==> src/rtl/cmp_arbiter.sv <==
// -----------------------------------------------------------------------------
// cmp_arbiter
//
// Two-requester round-robin arbiter and sequencer in front of a shared 4-bit
// unsigned magnitude comparator. A request is accepted over a valid/ready
// handshake and its operands are registered. They are then held on the
// comparator for HOLD_CYCLES cycles. The one-hot result (A>B, A==B, A<B) is
// returned with the requester id over a valid/ready response channel.
//
// Parameters
//   WIDTH        operand width; must be 4 to match the comparator.
//   HOLD_CYCLES  cycles the operands stay on the comparator before sampling,
//                1..15.
//
// Ports
//   clk                   system clock, rising edge
//   rst                   asynchronous reset, active high
//   req0_valid/ready/a/b  requester 0 request channel
//   req1_valid/ready/a/b  requester 1 request channel
//   rsp_valid/ready       response handshake
//   rsp_id                requester that owns the result
//   rsp_agb/aeb/alb       one-hot compare result (A>B, A==B, A<B)
//   busy                  high whenever the sequencer is not IDLE
//
// Optional build macro
//   CMP_ARB_STATS_EN  adds 8-bit saturating grant counters gnt_cnt0/gnt_cnt1.
// -----------------------------------------------------------------------------

// Combinational unsigned magnitude comparator shared by both requesters.
module cmp_arbiter_mag #(
    parameter int WIDTH = 4
) (
    input  logic [WIDTH-1:0] a_i,
    input  logic [WIDTH-1:0] b_i,
    output logic             agb_o,
    output logic             aeb_o,
    output logic             alb_o
);

    // Exactly one of the three outputs is high for any operand pair.
    always_comb begin
        agb_o = (a_i > b_i);
        aeb_o = (a_i == b_i);
        alb_o = (a_i < b_i);
    end

endmodule

module cmp_arbiter #(
    parameter int WIDTH       = 4,
    parameter int HOLD_CYCLES = 1
) (
    input  logic             clk,
    input  logic             rst,
    input  logic             req0_valid,
    output logic             req0_ready,
    input  logic [WIDTH-1:0] req0_a,
    input  logic [WIDTH-1:0] req0_b,
    input  logic             req1_valid,
    output logic             req1_ready,
    input  logic [WIDTH-1:0] req1_a,
    input  logic [WIDTH-1:0] req1_b,
    output logic             rsp_valid,
    input  logic             rsp_ready,
    output logic             rsp_id,
    output logic             rsp_agb,
    output logic             rsp_aeb,
    output logic             rsp_alb,
    output logic             busy
`ifdef CMP_ARB_STATS_EN
    ,
    output logic [7:0]       gnt_cnt0,
    output logic [7:0]       gnt_cnt1
`endif
);

    typedef enum logic [1:0] {
        ST_IDLE = 2'd0,
        ST_EVAL = 2'd1,
        ST_RESP = 2'd2
    } state_t;

    // Counter value seen on the last EVAL cycle.
    localparam logic [3:0] HOLD_LAST = 4'(HOLD_CYCLES - 1);

    state_t           state_q, state_d;
    logic             rr_last_q, rr_last_d;
    logic [3:0]       cnt_q, cnt_d;
    logic [WIDTH-1:0] op_a_q, op_a_d;
    logic [WIDTH-1:0] op_b_q, op_b_d;
    logic             op_id_q, op_id_d;
    logic             rsp_valid_q, rsp_valid_d;
    logic             rsp_id_q, rsp_id_d;
    logic             rsp_agb_q, rsp_agb_d;
    logic             rsp_aeb_q, rsp_aeb_d;
    logic             rsp_alb_q, rsp_alb_d;
    logic             busy_q;

    logic             gnt0_s;
    logic             gnt1_s;
    logic             hs_s;
    logic             cmp_agb_s;
    logic             cmp_aeb_s;
    logic             cmp_alb_s;

    cmp_arbiter_mag #(
        .WIDTH (WIDTH)
    ) u_mag (
        .a_i   (op_a_q),
        .b_i   (op_b_q),
        .agb_o (cmp_agb_s),
        .aeb_o (cmp_aeb_s),
        .alb_o (cmp_alb_s)
    );

    // Round-robin grant: only in IDLE and never while reset is asserted.
    // On a tie the requester that did not win last time gets the grant.
    always_comb begin
        gnt0_s = 1'b0;
        gnt1_s = 1'b0;
        if ((state_q == ST_IDLE) && !rst) begin
            if (req0_valid && req1_valid) begin
                gnt0_s = rr_last_q;
                gnt1_s = !rr_last_q;
            end else begin
                gnt0_s = req0_valid;
                gnt1_s = req1_valid;
            end
        end else begin
            gnt0_s = 1'b0;
            gnt1_s = 1'b0;
        end
    end

    // A grant is only given to a valid requester, so grant means handshake.
    assign hs_s       = gnt0_s | gnt1_s;
    assign req0_ready = gnt0_s;
    assign req1_ready = gnt1_s;

    // Next-state and datapath control for the IDLE -> EVAL -> RESP sequence.
    always_comb begin
        state_d     = state_q;
        rr_last_d   = rr_last_q;
        cnt_d       = cnt_q;
        op_a_d      = op_a_q;
        op_b_d      = op_b_q;
        op_id_d     = op_id_q;
        rsp_valid_d = rsp_valid_q;
        rsp_id_d    = rsp_id_q;
        rsp_agb_d   = rsp_agb_q;
        rsp_aeb_d   = rsp_aeb_q;
        rsp_alb_d   = rsp_alb_q;
        case (state_q)
            ST_IDLE: begin
                if (hs_s) begin
                    op_a_d    = gnt1_s ? req1_a : req0_a;
                    op_b_d    = gnt1_s ? req1_b : req0_b;
                    op_id_d   = gnt1_s;
                    rr_last_d = gnt1_s;
                    cnt_d     = 4'd0;
                    state_d   = ST_EVAL;
                end else begin
                    state_d = ST_IDLE;
                end
            end
            ST_EVAL: begin
                cnt_d = cnt_q + 4'd1;
                if (cnt_q == HOLD_LAST) begin
                    rsp_valid_d = 1'b1;
                    rsp_id_d    = op_id_q;
                    rsp_agb_d   = cmp_agb_s;
                    rsp_aeb_d   = cmp_aeb_s;
                    rsp_alb_d   = cmp_alb_s;
                    state_d     = ST_RESP;
                end else begin
                    state_d = ST_EVAL;
                end
            end
            ST_RESP: begin
                if (rsp_ready) begin
                    rsp_valid_d = 1'b0;
                    rsp_id_d    = 1'b0;
                    rsp_agb_d   = 1'b0;
                    rsp_aeb_d   = 1'b0;
                    rsp_alb_d   = 1'b0;
                    state_d     = ST_IDLE;
                end else begin
                    state_d = ST_RESP;
                end
            end
            default: begin
                rsp_valid_d = 1'b0;
                rsp_id_d    = 1'b0;
                rsp_agb_d   = 1'b0;
                rsp_aeb_d   = 1'b0;
                rsp_alb_d   = 1'b0;
                state_d     = ST_IDLE;
            end
        endcase
    end

    // State, operand and response registers; reset discards any operation.
    always_ff @(posedge clk or posedge rst) begin
        if (rst) begin
            state_q     <= ST_IDLE;
            rr_last_q   <= 1'b1;
            cnt_q       <= 4'd0;
            op_a_q      <= '0;
            op_b_q      <= '0;
            op_id_q     <= 1'b0;
            rsp_valid_q <= 1'b0;
            rsp_id_q    <= 1'b0;
            rsp_agb_q   <= 1'b0;
            rsp_aeb_q   <= 1'b0;
            rsp_alb_q   <= 1'b0;
            busy_q      <= 1'b0;
        end else begin
            state_q     <= state_d;
            rr_last_q   <= rr_last_d;
            cnt_q       <= cnt_d;
            op_a_q      <= op_a_d;
            op_b_q      <= op_b_d;
            op_id_q     <= op_id_d;
            rsp_valid_q <= rsp_valid_d;
            rsp_id_q    <= rsp_id_d;
            rsp_agb_q   <= rsp_agb_d;
            rsp_aeb_q   <= rsp_aeb_d;
            rsp_alb_q   <= rsp_alb_d;
            busy_q      <= (state_d != ST_IDLE);
        end
    end

    assign rsp_valid = rsp_valid_q;
    assign rsp_id    = rsp_id_q;
    assign rsp_agb   = rsp_agb_q;
    assign rsp_aeb   = rsp_aeb_q;
    assign rsp_alb   = rsp_alb_q;
    assign busy      = busy_q;

`ifdef CMP_ARB_STATS_EN
    logic [7:0] gnt_cnt0_q;
    logic [7:0] gnt_cnt1_q;

    // Saturating per-requester handshake counters.
    always_ff @(posedge clk or posedge rst) begin
        if (rst) begin
            gnt_cnt0_q <= 8'd0;
            gnt_cnt1_q <= 8'd0;
        end else begin
            if (gnt0_s && (gnt_cnt0_q != 8'hFF)) begin
                gnt_cnt0_q <= gnt_cnt0_q + 8'd1;
            end
            if (gnt1_s && (gnt_cnt1_q != 8'hFF)) begin
                gnt_cnt1_q <= gnt_cnt1_q + 8'd1;
            end
        end
    end

    assign gnt_cnt0 = gnt_cnt0_q;
    assign gnt_cnt1 = gnt_cnt1_q;
`endif

endmodule

==> config.mk <==
export PLATFORM = ihp-sg13g2
export DESIGN_NAME = cmp_arbiter
export DESIGN_NICKNAME = d
export VERILOG_FILES = /design/src/rtl/cmp_arbiter.sv
export SDC_FILE = /design/constraint.sdc
export NUM_CORES = 1
export LEC_CHECK = 0
export ABC_CLOCK_PERIOD_IN_PS = 2650
export BUFFER_PORTS_ARGS = -buffer_cell sg13g2_buf_2
export CELL_PAD_IN_SITES_DETAIL_PLACEMENT = 0
export CELL_PAD_IN_SITES_GLOBAL_PLACEMENT = 2
export CORE_UTILIZATION = 38
export CTS_CLUSTER_DIAMETER = 80
export CTS_CLUSTER_SIZE = 8
export DETAILED_ROUTE_END_ITERATION = 10
export PLACE_DENSITY_LB_ADDON = 0.15
export SLEW_MARGIN = 20
export SYNTH_ARGS = -nofsm -noshare
export SYNTH_HDL_FRONTEND = slang
export SYNTH_SLANG_ARGS = --single-unit
==> constraint.sdc <==
create_clock -name clk -period 2.65 [get_ports clk]
set_input_delay 0.3975 -clock clk [delete_from_list [all_inputs] [get_ports clk]]
set_output_delay 0.3975 -clock clk [all_outputs]
set_load 0.01 [all_outputs]
==> ihp-sg13g2_excerpts/config.mk <==
# Excerpt of ihp-sg13g2/config.mk
# A value set with ?= is a default, which the design's own settings replace.
export DONT_USE_CELLS += \
sg13g2_lgcp_1 \
sg13g2_sighold \
sg13g2_slgcp_1 \
sg13g2_dfrbp_2
export IO_PLACER_V ?= Metal2
export IO_PLACER_H ?= Metal3
export CORE_MARGIN ?= 17.5
export PLACE_DENSITY ?= 0.65
export MIN_ROUTING_LAYER    ?= Metal2
export MAX_ROUTING_LAYER    ?= Metal5
==> ihp-sg13g2_excerpts/tech.lef <==
# Excerpt of ihp-sg13g2/lef/sg13g2_tech.lef
LAYER Metal1
  TYPE ROUTING ;
  DIRECTION HORIZONTAL ;
  PITCH 0.42 ;
  WIDTH 0.16 ;
END Metal1
LAYER Metal2
  TYPE ROUTING ;
  DIRECTION VERTICAL ;
  PITCH 0.48 ;
  WIDTH 0.20 ;
END Metal2
LAYER Metal3
  TYPE ROUTING ;
  DIRECTION HORIZONTAL ;
  PITCH 0.42 ;
  WIDTH 0.20 ;
END Metal3
LAYER Metal4
  TYPE ROUTING ;
  DIRECTION VERTICAL ;
  PITCH 0.48 ;
  WIDTH 0.20 ;
END Metal4
LAYER Metal5
  TYPE ROUTING ;
  DIRECTION HORIZONTAL ;
  PITCH 0.42 ;
  WIDTH 0.20 ;
END Metal5
# Excerpt of ihp-sg13g2/lef/sg13g2_stdcell.lef
SITE CoreSite
  CLASS CORE ;
  SIZE 0.48 BY 3.78 ;
END CoreSite
==> ihp-sg13g2_excerpts/setRC.tcl <==
# Excerpt of ihp-sg13g2/setRC.tcl
# kohm/um and pF/um, for estimates until the routed wires are extracted.
set_layer_rc -layer Metal2 -resistance 2.53519E-03 -capacitance 1.69121E-04
set_layer_rc -layer Metal3 -resistance 1.54329E-03 -capacitance 1.82832E-04
set_layer_rc -layer Metal4 -resistance 6.31424E-04 -capacitance 1.66454E-04
set_layer_rc -layer Metal5 -resistance 6.84051E-04 -capacitance 8.57431E-05
set_wire_rc -signal -resistance 2.07259E-03 -capacitance 1.73072E-04
set_wire_rc -clock -resistance 2.48603E-03 -capacitance 1.44812E-04
==> ihp-sg13g2_excerpts/cells.lib <==
/* Parts of the Liberty data used for synthesis and timing (excerpt, values as in the source).
   Cells: for some kinds of gate, the type with the most instances after synthesis of run 1. Some
   cells of the worst setup path after synthesis of run 1 are included. Delay tables are given for
   some arcs of that path. Everything else is left out. */
/* ihp-sg13g2/lib/sg13g2_stdcell_typ_1p20V_25C.lib */
library (sg13g2_stdcell_typ_1p20V_25C) {
  delay_model : table_lookup;
  capacitive_load_unit (1,pf);
  leakage_power_unit : "1pW";
  time_unit : "1ns";
  voltage_unit : "1V";
  nom_temperature : 25;
  nom_voltage : 1.2;
  operating_conditions (sg13g2_stdcell_typ_1p20V_25C) {
    process : 1;
    temperature : 25;
    voltage : 1.2;
  }
  lu_table_template (TIMING_DELAY_7x7ds1) {
    variable_1 : input_net_transition;
    variable_2 : total_output_net_capacitance;
  }
  cell (sg13g2_buf_1) {
    area : 7.2576;
    pin (X) {
      direction : "output";
      function : "A";
      timing () {
        related_pin : "A";
        timing_sense : positive_unate;
        timing_type : combinational;
        cell_fall (TIMING_DELAY_7x7ds1) {
          index_1 ("0.0186, 0.0966, 0.174, 0.3294, 0.6408, 1.263, 2.5074");
          index_2 ("0.001, 0.0234, 0.039, 0.0648, 0.108, 0.18, 0.3");
          values ( \
            "0.0526983, 0.107891, 0.142774, 0.200168, 0.296146, 0.455843, 0.722237", \
            "0.0854813, 0.142136, 0.177085, 0.234525, 0.330515, 0.491617, 0.756459", \
            "0.105421, 0.163464, 0.198522, 0.256115, 0.352066, 0.511884, 0.778005", \
            "0.132725, 0.194589, 0.229552, 0.287209, 0.383192, 0.54323, 0.809102", \
            "0.16867, 0.237272, 0.27227, 0.32979, 0.425438, 0.585066, 0.851331", \
            "0.212305, 0.292907, 0.329177, 0.387075, 0.482603, 0.641712, 0.908017", \
            "0.262584, 0.362418, 0.402889, 0.463657, 0.559591, 0.719389, 0.985341" \
          );
        }
      }
    }
    pin (A) {
      direction : "input";
      capacitance : 0.00226339;
    }
  }
  cell (sg13g2_dfrbpq_1) {
    area : 48.9888;
    cell_leakage_power : 510.516;
    pin (Q) {
      direction : "output";
      function : "IQ";
    }
    pin (CLK) {
      direction : "input";
      capacitance : 0.00276968;
    }
    pin (D) {
      direction : "input";
      capacitance : 0.00141962;
    }
    pin (RESET_B) {
      direction : "input";
      capacitance : 0.00508666;
    }
    ff (IQ,IQN) {
      clear : "RESET_B'";
      clocked_on : "CLK";
      next_state : "D";
    }
  }
  cell (sg13g2_inv_1) {
    area : 5.4432;
    cell_leakage_power : 63.0032;
    pin (Y) {
      direction : "output";
      function : "!(A)";
      timing () {
        related_pin : "A";
        timing_sense : negative_unate;
        timing_type : combinational;
        cell_rise (TIMING_DELAY_7x7ds1) {
          index_1 ("0.0186, 0.0966, 0.174, 0.3294, 0.6408, 1.263, 2.5074");
          index_2 ("0.001, 0.0234, 0.039, 0.0648, 0.108, 0.18, 0.3");
          values ( \
            "0.0205647, 0.0848969, 0.128137, 0.199515, 0.318905, 0.518173, 0.849492", \
            "0.0398334, 0.127379, 0.172342, 0.243951, 0.363448, 0.563548, 0.894211", \
            "0.0494593, 0.16103, 0.211237, 0.285953, 0.405855, 0.604919, 0.93662", \
            "0.06145, 0.213087, 0.276414, 0.363301, 0.491278, 0.693125, 1.02497", \
            "0.0755205, 0.288689, 0.374069, 0.487653, 0.64212, 0.86334, 1.20383", \
            "0.0904964, 0.386189, 0.508826, 0.663145, 0.869187, 1.1435, 1.52963", \
            "0.103076, 0.507299, 0.680755, 0.904929, 1.19043, 1.56201, 2.05537" \
          );
        }
      }
    }
    pin (A) {
      direction : "input";
      capacitance : 0.00286745;
    }
  }
  cell (sg13g2_mux2_1) {
    area : 18.144;
    cell_leakage_power : 246.339;
    pin (X) {
      direction : "output";
      function : "(!S*A0)+(S*A1)";
    }
    pin (A0) {
      direction : "input";
      capacitance : 0.00278055;
    }
    pin (A1) {
      direction : "input";
      capacitance : 0.00288461;
    }
    pin (S) {
      direction : "input";
      capacitance : 0.00505031;
    }
  }
  cell (sg13g2_nand3_1) {
    area : 9.072;
    cell_leakage_power : 87.1848;
    pin (Y) {
      direction : "output";
      function : "!(A*B*C)";
      timing () {
        related_pin : "B";
        timing_sense : negative_unate;
        timing_type : combinational;
        cell_fall (TIMING_DELAY_7x7ds1) {
          index_1 ("0.0186, 0.0966, 0.174, 0.3294, 0.6408, 1.263, 2.5074");
          index_2 ("0.001, 0.0234, 0.039, 0.0648, 0.108, 0.18, 0.3");
          values ( \
            "0.0533148, 0.188643, 0.281644, 0.435409, 0.692412, 1.12095, 1.83511", \
            "0.0793009, 0.223065, 0.316535, 0.470481, 0.727995, 1.15692, 1.87092", \
            "0.0964369, 0.254611, 0.349713, 0.504202, 0.761771, 1.19054, 1.9057", \
            "0.119542, 0.308527, 0.411013, 0.569884, 0.82877, 1.25777, 1.97299", \
            "0.151558, 0.395689, 0.514605, 0.689952, 0.960926, 1.39386, 2.10871", \
            "0.19783, 0.52577, 0.675432, 0.886294, 1.19177, 1.65365, 2.38264", \
            "0.268195, 0.709684, 0.911292, 1.18024, 1.55747, 2.09096, 2.88425" \
          );
        }
      }
    }
    pin (A) {
      direction : "input";
      capacitance : 0.00287977;
    }
    pin (B) {
      direction : "input";
      capacitance : 0.00300949;
    }
    pin (C) {
      direction : "input";
      capacitance : 0.00297917;
    }
  }
  cell (sg13g2_o21ai_1) {
    area : 9.072;
    cell_leakage_power : 126.64;
    pin (Y) {
      direction : "output";
      function : "!((A1+A2)*B1)";
    }
    pin (A1) {
      direction : "input";
      capacitance : 0.00337155;
    }
    pin (A2) {
      direction : "input";
      capacitance : 0.0033406;
    }
    pin (B1) {
      direction : "input";
      capacitance : 0.00320963;
    }
  }
}
* Yosys cells after proc, flatten, opt, wreduce, memory -nomap -nowiden
Index checks and enable logic that the tools add are counted.
Operators by class: eq/ne operators 6, $lt $le $gt $ge 2, bitwise logic cells 2, shift-type cells 0, add/sub/neg operators 1, reduce and logical (&&, ||, !) cells 11, multiply operators 0, muxes and demuxes 23, divide/modulo/power cells 0
Operators by type and width (number):
- $pmux W1 S3 | 5
- $mux W4 | 3
- $mux W1 | 11
- $pmux W4 S2 | 1
- $ne A2 B2 Y1 const B | 3
- $pmux W2 S3 | 1
- $add A4 B1 Y4 const B | 1
- $eq A4 B4 Y1 | 1
- $gt A4 B4 Y1 | 1
- $logic_not A4 Y1 | 1
- $lt A4 B4 Y1 | 1
- $mux W2 | 2
- $reduce_and A2 Y1 | 2
- $reduce_bool A2 Y1 | 2
- $reduce_and A3 Y1 | 1
- $eq A2 B1 Y1 const B | 1
- $eq A2 B2 Y1 const B | 1
- $logic_and A1 B1 Y1 | 2
- $logic_not A1 Y1 | 2
- $logic_not A2 Y1 | 1
- $not A1 Y1 | 1
- $or A1 B1 Y1 | 1
Storage, ports and cells: output and inout port bits 8, memory bits (read-only) 0, input port bits 21, RAM bits 0, register bits 22, word-level logic and storage cells 57, memories 0, latch bits 0

* Logic depth before layout (Yosys ltp)
Gate-level depths: netlist of run 1.
depth after elaboration 7, gate-level depth with buffers 6, depth with buffers taken out 5

* Hierarchy
From an unflattened synthesis of run 1, not the netlist that was laid out.
Second synthesis, totals: cells, all modules 124, area, all modules 2098.8 µm²
By module, submodules not included:
- cmp_arbiter | area each 1890.2 µm², seq. area each 1077.8 µm², cells an instance 103, instances 1
- cmp_arbiter_mag | area each 208.7 µm², seq. area each 0.0 µm², cells an instance 21, instances 1

* Worst setup path before layout of run 1
OpenSTA, ideal clock, no wires.
path type input-to-output, start input rst, end output req1_ready, path slack 1411 ps, data arrival time 841 ps, path buffers 1, cell stages on the path 4, cell sequence nor3_2 > nand3_1 > buf_1 > inv_1
Between the ends: word-level cells in the longest chain between the ends 3
RTL lines:
- start: declaration | RTL line 54 | input logic rst,
- $logic_not A1 Y1 (no source line)
- $logic_and A1 B1 Y1 | RTL line 121 | if ((state_q == ST_IDLE) && !rst) begin
- $mux W1 | RTL line 121
- end: declaration | RTL line 60 | output logic req1_ready,
No other way between the ends.

* Worst setup path after layout of run 1
start input rst, end output req0_ready
Between the ends: word-level cells in the longest chain between the ends 3
RTL lines:
- $logic_not A1 Y1 (no source line)
- $logic_and A1 B1 Y1 | RTL line 121
- $mux W1 | RTL line 121
- end: declaration | RTL line 56 | output logic req0_ready,
No other way between the ends.

* The excerpt's cells in the synthesized netlist of run 1
Instances and area:
- dfrbpq_1 | number 22, area of all instances 1077.8 µm²
- mux2_1 | number 16, area of all instances 290.3 µm²
- nand3_1 | number 8, area of all instances 72.6 µm²
- inv_1 | number 7, area of all instances 38.1 µm²
- o21ai_1 | number 6, area of all instances 54.4 µm²
- buf_1 | number 1, area of all instances 7.3 µm²
- types not in the excerpt (16) | number 41, area of all instances 448.1 µm²
- total | number 101, area of all instances 1988.5 µm²

* Cell delays on the worst setup path before layout of run 1
OpenSTA, ideal clock, no wires.
Launch: path type input-to-output, arrival at the input port 0.3975 ns
Arc by arc:
- nor3_2 | pins C to Y, edge in and out fall to rise, input slew 0.0000 ns, fanout 3, output load 0.0095 pF, cell delay 0.0791 ns, output arrival 0.4766 ns
- nand3_1 | pins B to Y, edge in and out rise to fall, input slew 0.0994 ns, fanout 1, output load 0.0022 pF, cell delay 0.0879 ns, output arrival 0.5644 ns
- buf_1 | pins A to X, edge in and out fall to fall, input slew 0.0528 ns, fanout 9, output load 0.0428 pF, cell delay 0.1664 ns, output arrival 0.7308 ns
- inv_1 | pins A to Y, edge in and out fall to rise, input slew 0.1380 ns, fanout 3, output load 0.0156 pF, cell delay 0.1106 ns, output arrival 0.8414 ns
At the end point: data arrival time 0.8414 ns, data required time 2.2525 ns, path slack 1.4110 ns

==> flow_metrics.tcl, run 1 <==
set metrics [dict create \
    diodes 0 \
    nWellTaps 0 \
    whs_ns 0.3090 \
    hp-class "register to register" \
    first_pass_iters 4 \
    yosysUniqueCellTypes 22 \
    syn_nets 122 \
    top_layer_used "Metal3" \
    dp_cells 131 \
    worst_slew_pin_slew_ns 0.2875 \
    relSlewSlack_pct 88.53 \
    critPathRequiredTime_ns 2.25 \
    drc_errors 0 \
    rsz0062_at_grt "false" \
    clock-sinks 22 \
    area_delta_synth_final_pct 17.34 \
    clk_latency_ns 0.19 \
    reg2regPathDepth 5 \
    start_kind "primary input" \
    fin_ws_ns 1.256 \
    max_cap_viol_count 0 \
    maxSlewViolCount 0 \
    syn_inst 101 \
    synth_seq_cells 22 \
    htreeDepth 2 \
    powerDensity_mw_per_mm2 529.9 \
    ys_warn_count 1 \
    wirelength_mm 3.363 \
    netlist_area_mm2 0.001989 \
    antenna_found_initial 0 \
    hold_violations 0 \
    grt.overflow.total 0 \
    reg2reg_setup_slack_ns 1.41 \
    status "finished, final reports clean" \
    ctsHoldBuffers 0 \
    start_util_pct 40.59 \
    wl_metal2_mm 1.770 \
    clk_pin_slew_ns 0.04 \
    die_area_mm2 0.01152 \
    wl_metal4_um 0 \
    reg2reg_from "state_q[1]" \
    cts_setup_buffers 0 \
    crit_arrival_ns 1.00 \
    fp.dieW_um 107.3 \
    vias_per_cell 5.775 \
    dp_slack_ns 1.179 \
    wl_metal3_mm 1.593 \
    synth_area_per_cell_um2 19.69 \
    first_iter_violations 23 \
    cp_max_fo 5 \
    final_cell_count_no_fill 138 \
    timing.final.crit_share_pct 52.61 \
    p_total_mw 1.237 \
    setup_viol 0 \
    worstHoldStart "rsp_valid" \
    cts_resized 0 \
    io_buffers 28 \
    cts_root_buf "buf_4" \
    fmax_mhz 717.3 \
    grt_start_max_net_pins 9 \
    wl_per_cell_um 24.37 \
    whs_path_depth 1 \
    grt_usage_pct 4.455 \
    core.rowCount 18 \
    cts_tree "done" \
    fillers 295 \
    drv_fanout 0 \
    core_area_mm2 0.004899 \
    hpwl_mm 2.671 \
    fin_crit_ns 1.394 \
    layout-drive-gt1-share_pct 25.36 \
    power.leakage_nw 171.7 \
    vdd_drop_max_mv 2.161 \
    layout.nets 159 \
    cts_buffers 5 \
    vias 797 \
    finalSetupTns_ns 0 \
    ys_seq_area_share_pct 54.20 \
    die_h_um 107.3 \
    whs_endpoint "rsp_valid" \
    clk_path_buf_depth 2 \
    worstSetupEndpointType "output port" \
    timing.rr.end "op_b_q[2]" \
    fin_skew_ns 0.002899 \
    antenna_left 0 \
    io_pins 29 \
    grt_pass1_vias 877 \
    synth_ff_type "dfrbpq_1" \
    gp_congestion 0.5110 \
    grt_pass1_wl_mm 5.371 \
    path_class "primary input to output port" \
]
how the worst max path moves through the flow:
stage	cells after the start	end	slack, ns	start
floorplan	4	req1_ready	1.41	rst
global placement	6	op_a_q[1]	1.22	rst
detailed placement	6	op_b_q[1]	1.18	rst
CTS	5	req0_ready	1.23	rst
global route	4	req0_ready	1.11	state_q[0]
finish	5	req0_ready	1.26	rst
cells in the mapped netlist, types with 2 or more instances:
master | count | area share (%)
a21o_1 | 5 | 3.2
a21oi_1 | 3 | 1.4
a22oi_1 | 2 | 1.1
and2_1 | 3 | 1.4
dfrbpq_1 | 22 | 54
inv_1 | 7 | 1.9
mux2_1 | 16 | 15
nand2_1 | 6 | 2.2
nand2b_1 | 5 | 2.3
nand3_1 | 8 | 3.6
nand3b_1 | 3 | 1.9
nand4_1 | 3 | 1.6
o21ai_1 | 6 | 2.7
xnor2_1 | 4 | 2.9
cell families after synthesis:
kind of cell	Yosys count	synth area share (%)
AO/OA/AOI/OAI	16	8.391
XOR/XNOR	4	2.920
buffers and inverters	9	3.011
flip-flops	22	54.20
multiplexers	16	14.60
AND/OR/NAND/NOR	34	16.88
sequential cells by signal, summed over array words and instances, names as in the netlist:
register / count
busy: 1
state_q: 2
rr_last_q: 1
rsp_id: 1
rsp_aeb: 1
op_id_q: 1
op_b_q: 4
rsp_alb: 1
rsp_agb: 1
op_a_q: 4
cnt_q: 4
rsp_valid: 1
power by group:
part           switching, mW  internal (mW)  total (mW)
sequential            0.0798          0.656       0.735
clock                 0.0715         0.0717       0.143
combinational          0.151          0.207       0.358
total                  0.302          0.934        1.24
through the flow:
step	cell area, um^2	utilization (%)
CTS	2333	47.63
global route	2333	47.63
floorplan	1989	-
detailed placement	2250	45.93
finish	2333	47.63
global placement	2250	45.93
cell usage in the layout, fill, tap and decap left out, drive strengths merged:
| cell type | instances |
|---|---|
| nor3 | 1 |
| nand3 | 8 |
| mux2 | 16 |
| nor2b | 1 |
| a21oi | 3 |
| a22oi | 2 |
| o21ai | 6 |
| nand2b | 5 |
| nand2 | 6 |
| nand4 | 3 |
| inv | 9 |
| xnor2 | 4 |
| or2 | 1 |
| and2 | 3 |
| dfrbpq | 22 |
| nand3b | 3 |
| nor4 | 1 |
| and3 | 1 |
| nor2 | 1 |
| buf | 37 |
| a21o | 5 |
metal layers:
| metal | GRT usage [%] | vias up |
|---|---|---|
| Metal5 | 0 | - |
| Metal2 | 10.18 | 350 |
| Metal4 | 0 | 0 |
| Metal3 | 7.884 | 0 |
| Metal1 | - | 447 |
final cells by class:
type / count / area, um^2 / area share [%]
multi-input combinational: 70 / 851.0 / 36.47
inverter: 7 / 38.10 / 1.633
clock inverter: 2 / 10.89 / 0.4666
timing repair buffer: 32 / 283.0 / 12.13
sequential: 22 / 1078 / 46.19
clock buffer: 5 / 72.58 / 3.110
critical path: stages:
cell	delay [ns]
buf_2	0.07
nor3_2	0.10
nand3_1	0.26
inv_1	0.07
buf_2	0.10
Power figures use the tool's default switching activity.
==> inputs of run 2 (changes only) <==
- ABC_CLOCK_PERIOD_IN_PS: 2650 -> 1200
- CORE_UTILIZATION: 38 -> 32
- clock period: 2.65 -> 1.2 ns (I/O delays scaled with it)
==> run 2 against run 1 <==
Effect of this change:
- sequential power rose by 120%
- non-clock buffer count is 3 higher
- sequential share of layout area decreased by 0.64 points
- die area increased by 12%
- hold slack worse by 0.13 ns
==> flow_metrics.tcl, run 2 (synthesized netlist as in run 1, its figures left out) <==
set metrics [dict create \
    antenna_found_initial 0 \
    hpwl_mm 2.704 \
    vias_per_cell 5.823 \
    diodes 0 \
    wl_per_cell_um 23.62 \
    multi_input_area_um2 851.0 \
    fmax_mhz 908.7 \
    crit_path_top_delay_cell "dfrbpq_1" \
    grt_pass1_vias 877 \
    htreeDepth 2 \
    die_h_um 113.8 \
    fin_skew_ns 0.005082 \
    wl_metal2_mm 1.679 \
    slowest_delay_ns 0.22 \
    hold_violations 0 \
    top_regs "cnt_q x4, op_a_q x4, op_b_q x4" \
    fillers 391 \
    clk_latency_ns 0.19 \
    cpLargestDelayFamily "simple AND/OR/NAND/NOR gates" \
    grt_start_max_net_pins 9 \
    relSlewSlack_pct 87.33 \
    hp-class "primary input to register" \
    status "finished, final reports clean" \
    first_iter_violations 43 \
    layout-drive-gt1-share_pct 26.95 \
    vias 821 \
    rsz0062_at_grt "false" \
    drv_fanout 0 \
    cts_tree "done" \
    layout.nets 162 \
    cts_root_buf "buf_4" \
    clock-sinks 22 \
    seq_area_mm2 0.001078 \
    setup_viol 0 \
    cts_buffers 5 \
    io_buffers 28 \
    crit_buf_inv 3 \
    path_class "register to output port" \
    vdd_drop_max_mv 4.863 \
    gp_congestion 0.4804 \
    cp_cell_sequence "nor3_2 -> nand3_1 -> buf_4 -> inv_1 -> buf_2" \
    finalSetupTns_ns 0 \
    io_pins 29 \
    die_area_mm2 0.01296 \
    core_area_mm2 0.005915 \
    first_pass_iters 4 \
    top_layer_used "Metal4" \
    ctsHoldBuffers 0 \
    antenna_left 0 \
    crit_arrival_ns 0.92 \
    p_total_mw 2.746 \
    whs_ns 0.1788 \
    start_util_pct 33.62 \
    grt_pass1_wl_mm 5.364 \
    layout_common_cells "buf_2 (30), dfrbpq_1 (22), mux2_1 (16)" \
    fp.dieW_um 113.8 \
    max_cap_viol_count 0 \
    worst_slew_pin_slew_ns 0.3176 \
    layout_commonest_cell "buf_2" \
    cts_setup_buffers 0 \
    wl_metal3_mm 1.623 \
    grt_usage_pct 3.941 \
    area_delta_synth_final_pct 18.98 \
    fin_crit_ns 1.101 \
    powerDensity_mw_per_mm2 1161 \
    start_kind "register" \
    core.rowCount 20 \
    power.leakage_nw 230.1 \
    wirelength_mm 3.330 \
    clk_path_buf_depth 2 \
    nWellTaps 0 \
    clk_pin_slew_ns 0.05 \
    timing.final.crit_share_pct 91.71 \
    grt.overflow.total 0 \
    fin_util_pct 40.00 \
    maxSlewViolCount 0 \
    critPathRequiredTime_ns 1.02 \
    worstSetupEndpointType "output port" \
    drc_errors 0 \
    cp_max_fo 8 \
    wl_metal4_um 27 \
]
## run 2: cell types whose count changed in the layout (fill, tap and decap cells not counted)
cell	change
buf_4	+1
buf_2	+2
## run 2: stage by stage
step,instance area (um^2),setup WS [ns],cells
3_5_place_dp,2275,0.1375,134
6_report,2366,0.09950,141
5_1_grt,2366,0.003026,141
2_1_floorplan,1989,0.2790,101
4_1_cts,2361,0.04448,141
3_3_place_gp,2275,0.1319,134
## run 2: report_power, final
group          total [mW]  switching, mW  internal, mW
clock network       0.321          0.162         0.159
logic               0.811          0.343         0.468
registers            1.61          0.166          1.45
## run 2: final timing paths
path | startpoint | end | slack [ns] | cells after the start
setup / recovery | state_q[0] | req0_ready | 0.1 | 5
hold / removal | req1_b[1] | op_b_q[1] | 0.18 | 2
setup reg to reg | cnt_q[0] | rsp_agb | 0.16 | 5
hold reg to reg | rr_last_q | rr_last_q | 0.31 | 2
max in group asynchronous | rst | op_b_q[3] | 0.62 | 3
min in group asynchronous | rst | cnt_q[1] | 0.37 | 2
## run 2: layout make-up
class                           count  area share, %
Clock inverter                      2         0.4601
Clock buffer                        5          3.067
Sequential cell                    22          45.55
Inverter                            7          1.610
Timing Repair Buffer               35          13.34
Multi-Input combinational cell     70          35.97
## run 2: what timing repair did
item / CTS / global route
cloned: 0 / 0
setup endpoints to repair: 1 / 1
gates resized for setup: 1 / 1
## run 2: routing by layer
layer	up-vias	GRT usage, %
Metal1	452	-
Metal2	365	9.265
Metal3	4	6.766
Metal4	0	0
Metal5	-	0
==> inputs of run 3 (changes only) <==
--- a/config.mk
+++ b/config.mk
@@ -10,11 +10,12 @@
 export CELL_PAD_IN_SITES_DETAIL_PLACEMENT = 0
 export CELL_PAD_IN_SITES_GLOBAL_PLACEMENT = 2
-export CORE_UTILIZATION = 32
+export CORE_UTILIZATION = 31
 export CTS_CLUSTER_DIAMETER = 80
 export CTS_CLUSTER_SIZE = 8
 export DETAILED_ROUTE_END_ITERATION = 10
 export PLACE_DENSITY_LB_ADDON = 0.15
-export SLEW_MARGIN = 20
+export SLEW_MARGIN = 15
 export SYNTH_ARGS = -nofsm -noshare
 export SYNTH_HDL_FRONTEND = slang
+export SYNTH_HIERARCHICAL = 1
 export SYNTH_SLANG_ARGS = --single-unit
==> constraint.sdc (replaced) <==
create_clock -name clk -period 1.2 [get_ports clk]
set_input_delay 0.24 -clock clk [delete_from_list [all_inputs] [get_ports clk]]
set_output_delay 0.24 -clock clk [all_outputs]
set_load 0.01 [all_outputs]
==> run 3 against run 2 <==
Effect of this change:
- total power shrank 1.6%
- die area grew 6.2%
- non-clock buffer count grew 4
- setup slack lost 0.023 ns
- routed wire length grew 15%
- count of clock-buffer cells in the layout is the same
- critical path type unchanged
- critical endpoint is now req1_ready
- largest power group unchanged
==> flow_metrics.tcl, run 3 <==
set metrics [dict create \
    status "finished, final reports clean" \
    timing.final.crit_share_pct 93.64 \
    maxSlewViolCount 0 \
    first_pass_iters 4 \
    synth_area_per_cell_um2 16.93 \
    cts_buffers 5 \
    worst_slew_pin_slew_ns 0.2825 \
    yosys.area.top_type_share_pct 51.35 \
    hpwl_mm 3.020 \
    die_h_um 117.3 \
    synth-compound-area-share_pct 19.69 \
    htreeDepth 2 \
    fin_skew_ns 0.003997 \
    fin_ws_ns 0.07630 \
    die_area_mm2 0.01376 \
    relSlewSlack_pct 88.73 \
    layout-drive-gt1-share_pct 27.71 \
    synth_most_common_cell "dfrbpq_1" \
    core.rowCount 21 \
    diodes 0 \
    yosysUniqueCellTypes 25 \
    dp_cells 159 \
    gp_congestion 0.5264 \
    clock-sinks 22 \
    finalSetupTns_ns 0 \
    clk_pin_slew_ns 0.05 \
    syn_nets 145 \
    grt_pass1_vias 1034 \
    synth_top_area_cell "dfrbpq_1" \
    layout.nets 187 \
    crit_arrival_ns 0.88 \
    drc_errors 0 \
    drv_fanout 0 \
    syn_inst 124 \
    io_buffers 28 \
    cp_common_cell "buf_2" \
    synth.area.top_cells "dfrbpq_1 (51%), a22oi_1 (6.2%), a21oi_2 (4.8%)" \
    synth.area.mux_share_pct 0 \
    powerDensity_mw_per_mm2 1106 \
    synth-xor-area-share_pct 3.458 \
    cts_setup_buffers 0 \
    cp_cell_sequence "nor3_2 -> nand3_1 -> buf_2 -> inv_8 -> buf_2" \
    hp-class "primary input to register" \
    synth-simple-area-share_pct 16.25 \
    rsz0062_at_grt "false" \
    clk_latency_ns 0.19 \
    final_cell_count_no_fill 166 \
    synth_comb_area_leader "compound AO/OA/AOI/OAI gates" \
    post_dp_cell_area_mm2 0.002357 \
    layout_common_cells "buf_2 (29), dfrbpq_1 (22), inv_1 (19)" \
    setup_viol 0 \
    critPathRequiredTime_ns 0.96 \
    worstSetupEndpointType "output port" \
    path_class "register to output port" \
    dp_slack_ns 0.1063 \
    top_regs "cnt_q x4, op_a_q x4, op_b_q x4" \
    synth_ff_type "dfrbpq_1" \
    grt_usage_pct 4.111 \
    fp.dieW_um 117.3 \
    area_delta_synth_final_pct 16.34 \
    vias_per_cell 5.687 \
    wl_per_cell_um 23.08 \
    fin_crit_ns 1.124 \
    start_util_pct 32.41 \
    ys_seq_area_share_pct 51.35 \
    power.leakage_nw 260.0 \
    fin_area_mm2 0.002442 \
    hold_violations 0 \
    grt_pass1_wl_mm 6.177 \
    cts_tree "done" \
    first_iter_violations 43 \
    start_kind "register" \
    ys_warn_count 4 \
    antenna_left 0 \
    vias 944 \
    crit_path_top_delay_cell "dfrbpq_1" \
    grt_start_max_net_pins 9 \
    synth_seq_cells 22 \
    core_area_mm2 0.006477 \
    nWellTaps 0 \
    cp_max_fo 6 \
    max_cap_viol_count 0 \
    io_pins 29 \
    ctsHoldBuffers 0 \
    layout_commonest_cell "buf_2" \
    wirelength_mm 3.831 \
    antenna_found_initial 0 \
    fmax_mhz 889.9 \
    synth_commonest_cells "dfrbpq_1 (22), inv_1 (17), a22oi_1 (12), nand2_1 (12), o21ai_1 (8)" \
    slowest_delay_ns 0.23 \
    grt.overflow.total 0 \
    vdd_drop_max_mv 11.39 \
    cts_root_buf "buf_4" \
    netlist_area_mm2 0.002099 \
    clk_path_buf_depth 2 \
]
[run 3: what timing repair did]
item                       CTS  global route
setup endpoints to repair    0             2
hold endpoints to repair     0             0
resized for setup            0             1
[run 3: path summary, 6_finish.rpt]
| kind | startpoint | to | slack, ns | depth (start not counted) |
|---|---|---|---|---|
| max | state_q[0] | req1_ready | 0.08 | 5 |
| min | req0_b[3] | op_b_q[3] | 0.21 | 3 |
| max reg2reg | state_q[0] | op_b_q[3] | 0.21 | 7 |
| min reg2reg | rr_last_q | rr_last_q | 0.30 | 2 |
| max in group asynchronous | rst | op_a_q[2] | 0.56 | 3 |
| min in group asynchronous | rst | rr_last_q | 0.34 | 2 |
[run 3: cells by family after synthesis]
group           count (synthesis)
xor+xnor                        5
compound gates                 37
flops                          22
simple gates                   38
buf+inv                        22
[run 3: cell type report]
class / instances / area [um^2]
Clock buffer: 5 / 72.58
Clock inverter: 2 / 10.89
Fill cell: 438 / 4035
Inverter: 18 / 110.7
Multi-Input combinational cell: 80 / 827.4
Sequential cell: 22 / 1078
Timing Repair Buffer: 39 / 342.9
[run 3: metal layers]
metal,part of all wire (%),vias to the layer above,track usage (%),wire length (um)
Metal2,52,414,10.10,2001
Metal1,-,524,-,-
Metal4,0.73,0,0,28
Metal3,47,6,6.761,1800
Metal5,0,-,0,0
[run 3: critical path, delay by kind of cell, from the launching register on]
kind	cells	cell delay [ns]
flops	1	0.23
simple gates	2	0.23
buf+inv	3	0.23
[run 3: through the flow]
step	hold slack (ns)	total power, mW	util (%)
floorplan	0.2728	2.159	-
global placement	0.2890	2.380	36.39
detailed placement	0.2948	2.392	36.39
global route	0.2042	2.883	37.70
CTS	0.2027	2.735	37.68
finish	0.2101	2.702	37.70
[run 3: report_power, final]
group / total, mW / internal [mW] / switching, mW
Combinational: 0.798 / 0.390 / 0.407
Sequential: 1.57 / 1.41 / 0.161
Clock: 0.333 / 0.159 / 0.174
